### config.mk
export PLATFORM = ihp-sg13g2
export DESIGN_NAME = elevator_scheduler
export DESIGN_NICKNAME = d
export VERILOG_FILES = /design/src/rtl/elevator_pkg.sv /design/src/rtl/elevator_req_mask.sv /design/src/rtl/elevator_scheduler.sv
export SDC_FILE = /design/constraint.sdc
export NUM_CORES = 1
export LEC_CHECK = 0
export BUFFER_PORTS_ARGS = -buffer_cell sg13g2_buf_2
export CAP_MARGIN = 20
export CORE_MARGIN = 20
export CORE_UTILIZATION = 56
export CTS_CLUSTER_SIZE = 4
export DETAILED_ROUTE_END_ITERATION = 12
export PLACE_DENSITY_LB_ADDON = 0.15
export SYNTH_ARGS = -nofsm -noshare
export SYNTH_HDL_FRONTEND = slang
export SYNTH_SLANG_ARGS = --single-unit
### constraint.sdc
create_clock -name clk -period 2.1 [get_ports clk]
set_clock_uncertainty 0.15 [all_clocks]
set_input_delay 0.105 -clock clk [delete_from_list [all_inputs] [get_ports clk]]
set_output_delay 0.105 -clock clk [all_outputs]
set_load 0.02 [all_outputs]
### src/rtl/elevator_pkg.sv
// Shared codes for the elevator scheduler: engine/door output encodings and FSM states.
package elevator_pkg;

    localparam logic [1:0] ENG_STOP    = 2'b00;
    localparam logic [1:0] ENG_UP      = 2'b01;
    localparam logic [1:0] ENG_DOWN    = 2'b10;

    localparam logic [1:0] DOOR_CLOSED = 2'b00;
    localparam logic [1:0] DOOR_OPEN   = 2'b01;

    localparam logic [1:0] ST_IDLE     = 2'b00;
    localparam logic [1:0] ST_UP       = 2'b01;
    localparam logic [1:0] ST_DOWN     = 2'b10;
    localparam logic [1:0] ST_DOOR     = 2'b11;

endpackage

### src/rtl/elevator_req_mask.sv
// Reduces a request vector against the one-hot car floor into above / below / at-floor flags.
module elevator_req_mask #(
    parameter int FLOORS = 6
) (
    input  logic [FLOORS-1:0] req_i,
    input  logic [FLOORS-1:0] floor_i,
    output logic              above_o,
    output logic              below_o,
    output logic              at_o
);

    logic [FLOORS-1:0] below_mask;
    logic [FLOORS-1:0] above_mask;

    // floor_i is always one-hot, so subtracting one yields every lower floor.
    assign below_mask = floor_i - FLOORS'(1);
    assign above_mask = ~(below_mask | floor_i);

    assign above_o = |(req_i & above_mask);
    assign below_o = |(req_i & below_mask);
    assign at_o    = |(req_i & floor_i);

endmodule

### src/rtl/elevator_scheduler.sv
// Collective-control SCAN scheduler for one elevator car; optional parking via ELEVATOR_SCHED_PARK_EN.
module elevator_scheduler
    import elevator_pkg::*;
#(
    parameter int FLOORS     = 6,
    parameter int DOOR_TICKS = 8,
    parameter int PARK_TICKS = 16
) (
    input  logic              clk,
    input  logic              reset,
    input  logic [FLOORS-1:0] btn_num_in,
    input  logic [FLOORS-1:0] btn_up_out,
    input  logic [FLOORS-1:0] btn_down_out,
    input  logic              open_btn,
    input  logic              close_btn,
    input  logic              floor_arrive,
    output logic [1:0]        engine,
    output logic [1:0]        door,
    output logic [FLOORS-1:0] level_display,
    output logic [FLOORS-1:0] cab_lamp,
    output logic [FLOORS-1:0] up_lamp,
    output logic [FLOORS-1:0] down_lamp
);

    localparam int TW = $clog2(DOOR_TICKS + 1);
    localparam logic [TW-1:0] DOOR_LOAD = TW'(DOOR_TICKS);
    localparam logic [FLOORS-1:0] UP_VALID   = {1'b0, {(FLOORS-1){1'b1}}};
    localparam logic [FLOORS-1:0] DOWN_VALID = {{(FLOORS-1){1'b1}}, 1'b0};
    localparam logic [FLOORS-1:0] FLOOR0     = FLOORS'(1);

    logic [1:0]        state_q, state_d;
    logic [1:0]        engine_q, engine_d;
    logic [1:0]        door_q, door_d;
    logic [FLOORS-1:0] level_q, level_d;
    logic [FLOORS-1:0] cab_q, cab_d, up_q, up_d, down_q, down_d;
    logic [FLOORS-1:0] clr_cab, clr_up, clr_down;
    logic [TW-1:0]     timer_q, timer_d;
    logic              dir_up_q, dir_up_d;
    logic              arrived_q, arrived_d;
    logic              park_set;

    logic cab_above, cab_below, cab_at;
    logic up_above, up_below, up_at;
    logic down_above, down_below, down_at;
    logic any_above, any_below, any_at;
    logic door_reload;

    elevator_req_mask #(.FLOORS(FLOORS)) u_cab_mask (
        .req_i(cab_q), .floor_i(level_q),
        .above_o(cab_above), .below_o(cab_below), .at_o(cab_at)
    );
    elevator_req_mask #(.FLOORS(FLOORS)) u_up_mask (
        .req_i(up_q), .floor_i(level_q),
        .above_o(up_above), .below_o(up_below), .at_o(up_at)
    );
    elevator_req_mask #(.FLOORS(FLOORS)) u_down_mask (
        .req_i(down_q), .floor_i(level_q),
        .above_o(down_above), .below_o(down_below), .at_o(down_at)
    );

    assign any_above = cab_above | up_above | down_above;
    assign any_below = cab_below | down_below | up_below;
    assign any_at    = cab_at | up_at | down_at;

    // Calls at the open door's floor restart the dwell instead of being latched.
    assign door_reload = open_btn
                       | (|(btn_num_in & level_q))
                       | (dir_up_q ? |(btn_up_out & UP_VALID & level_q)
                                   : |(btn_down_out & DOWN_VALID & level_q));

    always_comb begin
        // NOTE: every signal gets a default first so no path through the case infers a latch.
        state_d   = state_q;
        engine_d  = engine_q;
        door_d    = door_q;
        level_d   = level_q;
        dir_up_d  = dir_up_q;
        timer_d   = timer_q;
        arrived_d = 1'b0;
        clr_cab   = '0;
        clr_up    = '0;
        clr_down  = '0;

        case (state_q)
            ST_IDLE: begin
                if (any_at) begin
                    state_d  = ST_DOOR;
                    door_d   = DOOR_OPEN;
                    timer_d  = DOOR_LOAD;
                    clr_cab  = level_q;
                    clr_up   = level_q;
                    clr_down = level_q;
                end else if (any_above && (dir_up_q || !any_below)) begin
                    state_d  = ST_UP;
                    engine_d = ENG_UP;
                    dir_up_d = 1'b1;
                end else if (any_below) begin
                    state_d  = ST_DOWN;
                    engine_d = ENG_DOWN;
                    dir_up_d = 1'b0;
                end else if (open_btn) begin
                    state_d  = ST_DOOR;
                    door_d   = DOOR_OPEN;
                    timer_d  = DOOR_LOAD;
                end
            end

            ST_UP: begin
                if (arrived_q && (cab_at || up_at || !any_above)) begin
                    state_d  = ST_DOOR;
                    engine_d = ENG_STOP;
                    door_d   = DOOR_OPEN;
                    timer_d  = DOOR_LOAD;
                    clr_cab  = level_q;
                    clr_up   = level_q;
                    clr_down = any_above ? '0 : level_q;
                end else if (floor_arrive && !level_q[FLOORS-1]) begin
                    level_d   = level_q << 1;
                    arrived_d = 1'b1;
                end
            end

            ST_DOWN: begin
                if (arrived_q && (cab_at || down_at || !any_below)) begin
                    state_d  = ST_DOOR;
                    engine_d = ENG_STOP;
                    door_d   = DOOR_OPEN;
                    timer_d  = DOOR_LOAD;
                    clr_cab  = level_q;
                    clr_down = level_q;
                    clr_up   = any_below ? '0 : level_q;
                end else if (floor_arrive && !level_q[0]) begin
                    level_d   = level_q >> 1;
                    arrived_d = 1'b1;
                end
            end

            ST_DOOR: begin
                clr_cab  = level_q;
                clr_up   = dir_up_q ? level_q : '0;
                clr_down = dir_up_q ? '0 : level_q;
                if (door_reload) begin
                    timer_d = DOOR_LOAD;
                end else if (close_btn || timer_q <= TW'(1)) begin
                    state_d = ST_IDLE;
                    door_d  = DOOR_CLOSED;
                    timer_d = '0;
                end else begin
                    timer_d = timer_q - TW'(1);
                end
            end

            default: begin
                state_d  = ST_IDLE;
                engine_d = ENG_STOP;
                door_d   = DOOR_CLOSED;
            end
        endcase
    end

`ifdef ELEVATOR_SCHED_PARK_EN
    localparam int PW = $clog2(PARK_TICKS + 1);
    logic [PW-1:0] park_cnt_q, park_cnt_d;

    always_comb begin
        park_cnt_d = '0;
        park_set   = 1'b0;
        if (state_q == ST_IDLE && state_d == ST_IDLE
            && !(|{cab_q, up_q, down_q}) && !level_q[0]) begin
            if (park_cnt_q == PW'(PARK_TICKS - 1)) begin
                park_set = 1'b1;
            end else begin
                park_cnt_d = park_cnt_q + PW'(1);
            end
        end
    end

    always_ff @(posedge clk or negedge reset) begin
        if (!reset) park_cnt_q <= '0;
        else        park_cnt_q <= park_cnt_d;
    end
`else
    assign park_set = 1'b0;
`endif

    // A clear in the same cycle as a press wins, so the served call cannot re-latch.
    assign cab_d  = (cab_q  | btn_num_in | (park_set ? FLOOR0 : '0)) & ~clr_cab;
    assign up_d   = (up_q   | (btn_up_out & UP_VALID))               & ~clr_up;
    assign down_d = (down_q | (btn_down_out & DOWN_VALID))           & ~clr_down;

    // NOTE: state registers use non-blocking assignments so all flops update from pre-edge values.
    always_ff @(posedge clk or negedge reset) begin
        if (!reset) begin
            state_q   <= ST_IDLE;
            engine_q  <= ENG_STOP;
            door_q    <= DOOR_CLOSED;
            level_q   <= FLOOR0;
            cab_q     <= '0;
            up_q      <= '0;
            down_q    <= '0;
            timer_q   <= '0;
            dir_up_q  <= 1'b1;
            arrived_q <= 1'b0;
        end else begin
            state_q   <= state_d;
            engine_q  <= engine_d;
            door_q    <= door_d;
            level_q   <= level_d;
            cab_q     <= cab_d;
            up_q      <= up_d;
            down_q    <= down_d;
            timer_q   <= timer_d;
            dir_up_q  <= dir_up_d;
            arrived_q <= arrived_d;
        end
    end

    assign engine        = engine_q;
    assign door          = door_q;
    assign level_display = level_q;
    assign cab_lamp      = cab_q;
    assign up_lamp       = up_q;
    assign down_lamp     = down_q;

endmodule

==> results of run 1 <==
worst max-delay path: cells and delay by family (launching register included):
family	cells	cell delay, ns
AO/OA/AOI/OAI	4	0.61
buffers and inverters	1	0.13
flip-flops	1	0.25
AND/OR/NAND/NOR	3	0.68
final cells by class:
cell class	instances	area, um^2	share of cell area, %
inverter	14	78.0	1.56
clock buffer	9	131	2.61
timing repair buffer	96	965	19.3
sequential	35	1710	34.3
multi-input combinational	206	2070	41.5
tie	1	7.26	0.145
clock inverter	5	27.2	0.545
logic make-up (layout without fill, tap and decap cells):
| family | after synthesis | after routing | share of synthesized area [%] |
|---|---|---|---|
| and+or+nand+nor | 120 | 120 | 26.9 |
| other | 1 | 1 | 0.180 |
| buffers and inverters | 26 | 124 | 6.06 |
| muxes | 9 | 9 | 4.09 |
| xor gates and xnor gates | 2 | 2 | 0.719 |
| AOI/OAI and AO/OA | 75 | 75 | 19.6 |
| DFF | 35 | 35 | 42.4 |
stage by stage:
| stage | TNS [ns] | hold WS [ns] | area, um^2 | cells | utilization [%] |
|---|---|---|---|---|---|
| after floorplan | 0 | 0.0520 | 4040 | 268 | - |
| after global placement | 0 | 0.134 | 4520 | 331 | 67.3 |
| after detailed placement | 0 | 0.135 | 4520 | 331 | 67.3 |
| after CTS | 0 | 0.0395 | 4970 | 363 | 74.1 |
| after global routing | -0.0227 | 0.0521 | 5000 | 366 | 74.5 |
| final | 0 | 0.0482 | 5000 | 366 | 74.5 |
layer usage:
metal	share of wire [%]	GRT usage, %	up-vias
Metal5	0	0	-
Metal4	5.7	0.0900	0
Metal3	44	13.0	117
Metal2	51	22.4	1078
Metal1	-	-	1177
what timing repair did:
item | in CTS | in global routing
hold buffers | 18 | 0
endpoints found under the hold margin | 22 | 0
setup endpoints to repair | 0 | 8
setup buffers | 0 | 3
flip-flops by register name (all words and copies together), names as in the netlist:
| name | count |
|---|---|
| down_lamp | 6 |
| door | 1 |
| state_q | 2 |
| up_lamp | 6 |
| timer_q | 4 |
| dir_up_q | 1 |
| engine | 2 |
| arrived_q | 1 |
| level_display | 6 |
| cab_lamp | 6 |
how the worst max path moves through the flow:
stage	end	slack [ns]	cells after the start
floorplan	state_q[1]	0.30	8
global placement	level_display[0]	0.09	7
detailed placement	level_display[2]	0.04	7
CTS	level_display[4]	0.02	7
global route	state_q[1]	-0.02	8
finish	state_q[0]	0.13	8
layout by cell type, fill, tap and decap left out, types with 7 or more instances in the layout:
master	instances
sg13g2_buf_2	50
sg13g2_dfrbpq_1	35
sg13g2_a21oi_1	29
sg13g2_nor2_1	28
sg13g2_buf_1	26
sg13g2_nand2_1	21
sg13g2_inv_1	18
sg13g2_dlygate4sd3_1	18
sg13g2_o21ai_1	14
sg13g2_a22oi_1	14
sg13g2_nor3_1	11
sg13g2_nand2b_1	11
sg13g2_buf_4	11
sg13g2_nand4_1	10
sg13g2_a221oi_1	9
sg13g2_and2_1	8
sg13g2_mux2_1	8
sg13g2_nor2b_1	7
sg13g2_nand3_1	7
sg13g2_a21o_1	7
power groups by stage:
stage / clock network (W) / logic (W) / registers [W]
final: 0.000325 / 0.00182 / 0.00130
after global placement: 0 / 0.00171 / 0.00130
after CTS: 0.000334 / 0.00177 / 0.00130
after floorplan: 0 / 0.00123 / 0.00134
after detailed placement: 0 / 0.00174 / 0.00131
after global routing: 0.000359 / 0.00198 / 0.00132
==> impl_summary.log, run 1 <==
[metrics] clock net sink count: 35
[metrics] count of buffers inserted at the top-level ports: 47
[metrics] switching power: roughly 0.0013 W
[metrics] width of the die: 125 um
[metrics] syn avg cell area: 15.1 um^2
[metrics] Pleak: 138 nW
[metrics] CP max FO: 6
[metrics] pre-CTS setup slack: around 0.035 ns
[metrics] leftover overflow at the end of global routing: 0
[metrics] Cells after Synth: about 270
[metrics] register area share after synthesis: 42.4%
[metrics] overall fraction of global-route tracks in use: 8.58%
[metrics] ratio of cells with drive above 1 in the final layout: 19.7%
[metrics] clock root buffer: sg13g2_buf_4
[metrics] worst-path cell chain: nor2b_2 -> buf_1 -> a21oi_1 -> o21ai_1 -> and3_1 -> a221oi_1 -> or4_1 -> a221oi_1
[metrics] last weighted congestion value of the routability-driven placer: 0.547
[metrics] Metal3 routed wirelength: 4.16 mm
[metrics] Max-cap violations: 0
[metrics] final-report hold violation count: 0
[metrics] number of max-slew violations in the final report: 0
[metrics] standard cell with the maximum stage delay on the critical path: sg13g2_or4_1
[metrics] top flip-flop cell by instance count after synthesis: sg13g2_dfrbpq_1
[metrics] pins over their fanout limit: 0
[metrics] setup violators final: 0
[metrics] per-cell routed wire length: ~26 um
[metrics] wire length of the first global-routing pass: 14.9 mm
[metrics] register-to-register setup slack: 0.13 ns
[metrics] ant diodes: 0
[metrics] number of warnings reported in the yosys synthesis log: 1
[metrics] fraction of power spent switching nets: 39.1%
[metrics] max frequency: 508 MHz
[metrics] Net Count, Synth: a little under 300
[metrics] cells resized by post-CTS repair: 0
[metrics] logic gate share of total power: a little over half
[metrics] type of the tightest min-delay check: in2reg
[metrics] TritonCTS clock tree: done
[metrics] leading area contributor after synthesis: sg13g2_dfrbpq_1
[metrics] Num CTS Buffers: 9
[metrics] violation count after the first detailed-route iteration: 169
[metrics] Metal2 layer wirelength in the final routing: around 4.9 mm
[metrics] data arrival time of the critical path: 1.90 ns
[metrics] number of cells on the worst hold path: 4
[metrics] flop and latch count out of synthesis: 35
[metrics] destination of the worst register-to-register timing path: state_q[0]
[metrics] final critical-path share of the clock period: 93.8%
[metrics] Die ar.: 15600 um^2
[metrics] Floorplan Core Area: 6710 um^2
[metrics] total number of tap cells: 0
[metrics] share of Yosys cell area claimed by the top area cell type: about 42%
[metrics] largest net degree at the start of global routing: 9
[metrics] total power consumption of the routed design: 0.00345 W
[metrics] start point of the worst hold path: open_btn
[metrics] capturing element type of the critical path: flop
[metrics] post-detail-place hpwl: between 7 and 8 mm
[metrics] Internal Dissipation: 0.00210 W
[metrics] shortest period the worst path allows: 1.97 ns
[metrics] leading cell type by number of instances after synthesis: sg13g2_dfrbpq_1
[metrics] vias: between 2000 and 2500
[metrics] outcome: completed
[metrics] part of the power in registers: 37.8%
[metrics] Die Height: 125 um
[metrics] Min-Delay Endpoint: state_q[0]
[metrics] Max VDD drop: roughly 7200 uV
[metrics] level count of the clock H-tree: 3
[metrics] antenna violations before repair: 0
[metrics] # IOs: 51
[metrics] area overhead of the layout relative to synthesis: 23.7%
[metrics] Worst EP required: 2.03 ns
[metrics] power density over cell area: ~700 nW/um^2
[metrics] Area contributors post-synth: sg13g2_dfrbpq_1, sg13g2_a21oi_1, sg13g2_nor2_1
[metrics] clock network fraction of design power: 9.4%
[metrics] Nets: 386
[metrics] most used standard cells in the synthesized netlist: sg13g2_dfrbpq_1, sg13g2_a21oi_1, sg13g2_nor2_1
[metrics] register clock-pin slew on the reported worst setup and hold paths: 0.04 ns
[metrics] DRT antenna net count: 0
[metrics] Crit path top cell by count: sg13g2_a221oi_1
[metrics] via count of the first global-routing pass: 2320
[metrics] Distinct cells, synth: 36
[metrics] worst-case clock buffer depth: 2
[metrics] Cell Area, Synth: 4040 um^2
[metrics] total DRC errors in the routed layout: 0
[metrics] clock latency of the later-clocked register in the worst-skew pair: 0.23 ns
[metrics] effective utilization at floorplan: 60.3%
[metrics] WL final: 9.55 mm
[metrics] Metal4 wirelength from detailed routing: approximately 540 um
[metrics] critical path class: reg2reg
[metrics] total number of placement rows: 21
[metrics] Pre-antenna DRT Iters: 4
[metrics] Critical path origin: level_display[0]
[metrics] least setup slack across all paths after layout: 0.131 ns
[metrics] critical path launch point type: flop
[metrics] number of filler cells placed in the layout: just over 300
[metrics] worst flop-to-flop path startpoint: level_display[0]
[metrics] Worst Max-Slew Pin Slew: 0.411 ns
[metrics] post-detailed-route via-to-cell ratio: between 6 and 7
[metrics] worst slew margin relative to its limit: 83.6%
[metrics] length in cells of the worst reg-to-reg path: 8
[metrics] delay of the slowest cell on the worst path: between 0.2 and 0.3 ns
(Power assumes the default switching activity.)
==> run 2: changes to the inputs <==
CAP_MARGIN = not set   (was 20)
RECOVER_POWER = 50   (was not set)
==> impl_summary.log, run 2 (synthesis results as in run 1) <==
[metrics] outcome: completed
[metrics] max frequency: 509 MHz (+0.30%)
[metrics] Num CTS Buffers: 9 (unchanged)
[metrics] last weighted congestion value of the routability-driven placer: 0.547 (unchanged)
[metrics] worst setup path end: state_q[0]
[metrics] worst flop-to-flop path startpoint: level_display[0]
[metrics] via count of the first global-routing pass: 2320 (unchanged)
[metrics] final-report hold violation count: 0 (unchanged)
[metrics] CP max FO: 6 (unchanged)
[metrics] antenna violations before repair: 0 (unchanged)
[metrics] post-detailed-route via-to-cell ratio: 6.46 (-0.38%)
[metrics] Metal4 wirelength from detailed routing: 582 um (+7.2%)
[metrics] area overhead of the layout relative to synthesis: 22.6%
[metrics] critical path launch point type: flop
[metrics] pins over their fanout limit: 0 (unchanged)
[metrics] # IOs: 51 (unchanged)
[metrics] total number of placement rows: 21 (unchanged)
[metrics] effective utilization at floorplan: 60.3% (unchanged)
[metrics] clock root buffer: sg13g2_buf_4
[metrics] type of the tightest min-delay check: in2reg
[metrics] post-detail-place hpwl: 7.24 mm (unchanged)
[metrics] most frequent cells in the layout: sg13g2_buf_1, sg13g2_dfrbpq_1, sg13g2_a21oi_1
[metrics] worst-case clock buffer depth: 2 (unchanged)
[metrics] shortest period the worst path allows: 1.96 ns (-0.00583 ns)
[metrics] Metal3 routed wirelength: 4.18 mm (+0.48%)
[metrics] final core occ: 73.9% (-0.65 points)
[metrics] violation count after the first detailed-route iteration: 189 (+12%)
[metrics] register-to-register setup slack: 0.14 ns (about the same)
[metrics] length in cells of the worst reg-to-reg path: 8 (unchanged)
[metrics] level count of the clock H-tree: 3 (unchanged)
[metrics] overall fraction of global-route tracks in use: 8.58% (unchanged)
[metrics] leftover overflow at the end of global routing: 0 (unchanged)
[metrics] total DRC errors in the routed layout: 0 (unchanged)
[metrics] DRT antenna net count: 0 (unchanged)
[metrics] capturing element type of the critical path: flop
[metrics] TritonCTS clock tree: done
[metrics] wire length of the first global-routing pass: 14.9 mm (unchanged)
[metrics] count of buffers inserted at the top-level ports: 47 (unchanged)
[metrics] Metal2 layer wirelength in the final routing: 4.76 mm (-1.8%)
[metrics] width of the die: 125 um (unchanged)
[metrics] Worst Max-Slew Pin Slew: 0.422 ns (+0.0119 ns)
[metrics] ant diodes: 0 (unchanged)
[metrics] Pleak: 138 nW (+0.32%)
[metrics] WL final: 9.53 mm (-0.28%)
[metrics] critical path class: reg2reg
[metrics] Max VDD drop: 7460 uV (+3.6%)
[metrics] Critical path origin: level_display[0]
[metrics] largest net degree at the start of global routing: 9 (unchanged)
[metrics] final critical-path share of the clock period: 93.5% (-0.28 points)
[metrics] area used by multi-input combinational logic: 2070 um^2 (unchanged)
[metrics] Pre-antenna DRT Iters: 4 (unchanged)
[metrics] number of max-slew violations in the final report: 0 (unchanged)
[metrics] pre-CTS setup slack: 0.0351 ns (unchanged)
[metrics] Max-cap violations: 0 (unchanged)
[metrics] register clock-pin slew on the reported worst setup and hold paths: 0.04 ns (about the same)
[metrics] destination of the worst register-to-register timing path: state_q[0]
[metrics] setup violators final: 0 (unchanged)
[metrics] Die ar.: 15600 um^2 (unchanged)
[metrics] data arrival time of the critical path: 1.90 ns (about the same)
[metrics] flip-flop and latch area: 1710 um^2 (unchanged)
[metrics] worst slew margin relative to its limit: 83.2% (-0.47 points)
[metrics] Post-Route Setup TNS: 0 ns (unchanged)
[metrics] total number of tap cells: 0 (unchanged)
[metrics] number of filler cells placed in the layout: 318 (+2.9%)
[metrics] Nets: 386 (unchanged)
[metrics] vias: 2363 (-0.38%)
[metrics] Worst EP required: 2.03 ns (about the same)
[metrics] least setup slack across all paths after layout: 0.137 ns (+0.00583 ns)
[metrics] clock latency of the later-clocked register in the worst-skew pair: 0.23 ns (about the same)
[metrics] per-cell routed wire length: 26.0 um (-0.28%)
[metrics] power density over cell area: 691 nW/um^2 (+0.11%)
[metrics] Floorplan Core Area: 6710 um^2 (unchanged)
[metrics] Die Height: 125 um (unchanged)
[metrics] commonest non-fill, non-tap cell in the layout: sg13g2_buf_1
[metrics] ratio of cells with drive above 1 in the final layout: 13.1% (-6.6 points)
[metrics] clock net sink count: 35 (unchanged)
[run 2: changes by cell type in the layout (fill, tap and decap cells not counted)]
| cell | change |
|---|---|
| sg13g2_buf_2 | -24 |
| sg13g2_buf_1 | +24 |
[run 2: worst min path at each step]
stage               cells after the start  slack (ns)          end           from
finish                                  4        0.05   state_q[0]       open_btn
global route                            4        0.05   state_q[0]       open_btn
CTS                                     4        0.04   state_q[0]       open_btn
detailed placement                      3        0.14  cab_lamp[1]  btn_num_in[1]
global placement                        3        0.13  cab_lamp[2]  btn_num_in[2]
floorplan                               0        0.05    arrived_q          reset
[run 2: routing by layer]
layer / share of wire, % / track usage [%]
Metal2: 50 / 22.4
Metal3: 44 / 13.0
Metal4: 6.1 / 0.0900
Metal5: 0 / 0
[run 2: stage by stage]
stage          std cells  hold slack [ns]  cell area (um^2)  total power, W
4_1_cts              363           0.0395              4970         0.00340
5_1_grt              366           0.0521              4950         0.00364
6_report             366           0.0476              4950         0.00342
2_1_floorplan        268           0.0520              4040         0.00257
3_5_place_dp         331            0.135              4520         0.00305
3_3_place_gp         331            0.134              4520         0.00301
[run 2: layout make-up]
class / instances / area share, %
clock buffers: 9 / 2.64
tie cells: 1 / 0.147
multi-input cells: 206 / 41.9
flip-flops and latches: 35 / 34.6
clock inverters: 5 / 0.549
inverters: 14 / 1.58
repair buffers: 96 / 18.6
[run 2: repair_timing]
action | in CTS | in global routing
setup buffers | 0 | 3
hold endpoints to repair | 22 | 0
hold buffers | 18 | 0
setup endpoints to repair | 0 | 8
gates resized for setup | 0 | 0
[run 2: power by group]
part	total (W)	switching, W	internal, W
Sequential	0.00130	0.000147	0.00115
Clock	0.000326	0.000162	0.000164
Combinational	0.00180	0.00104	0.000759
Total	0.00342	0.00135	0.00208
[run 2: critical path, cell delays in order, from the launching register on]
cell	delay, ns
sg13g2_dfrbpq_1	0.25
sg13g2_nor2b_2	0.20
sg13g2_buf_1	0.13
sg13g2_a21oi_1	0.09
sg13g2_o21ai_1	0.22
sg13g2_and3_1	0.21
sg13g2_a221oi_1	0.18
sg13g2_or4_1	0.27
sg13g2_a221oi_1	0.12
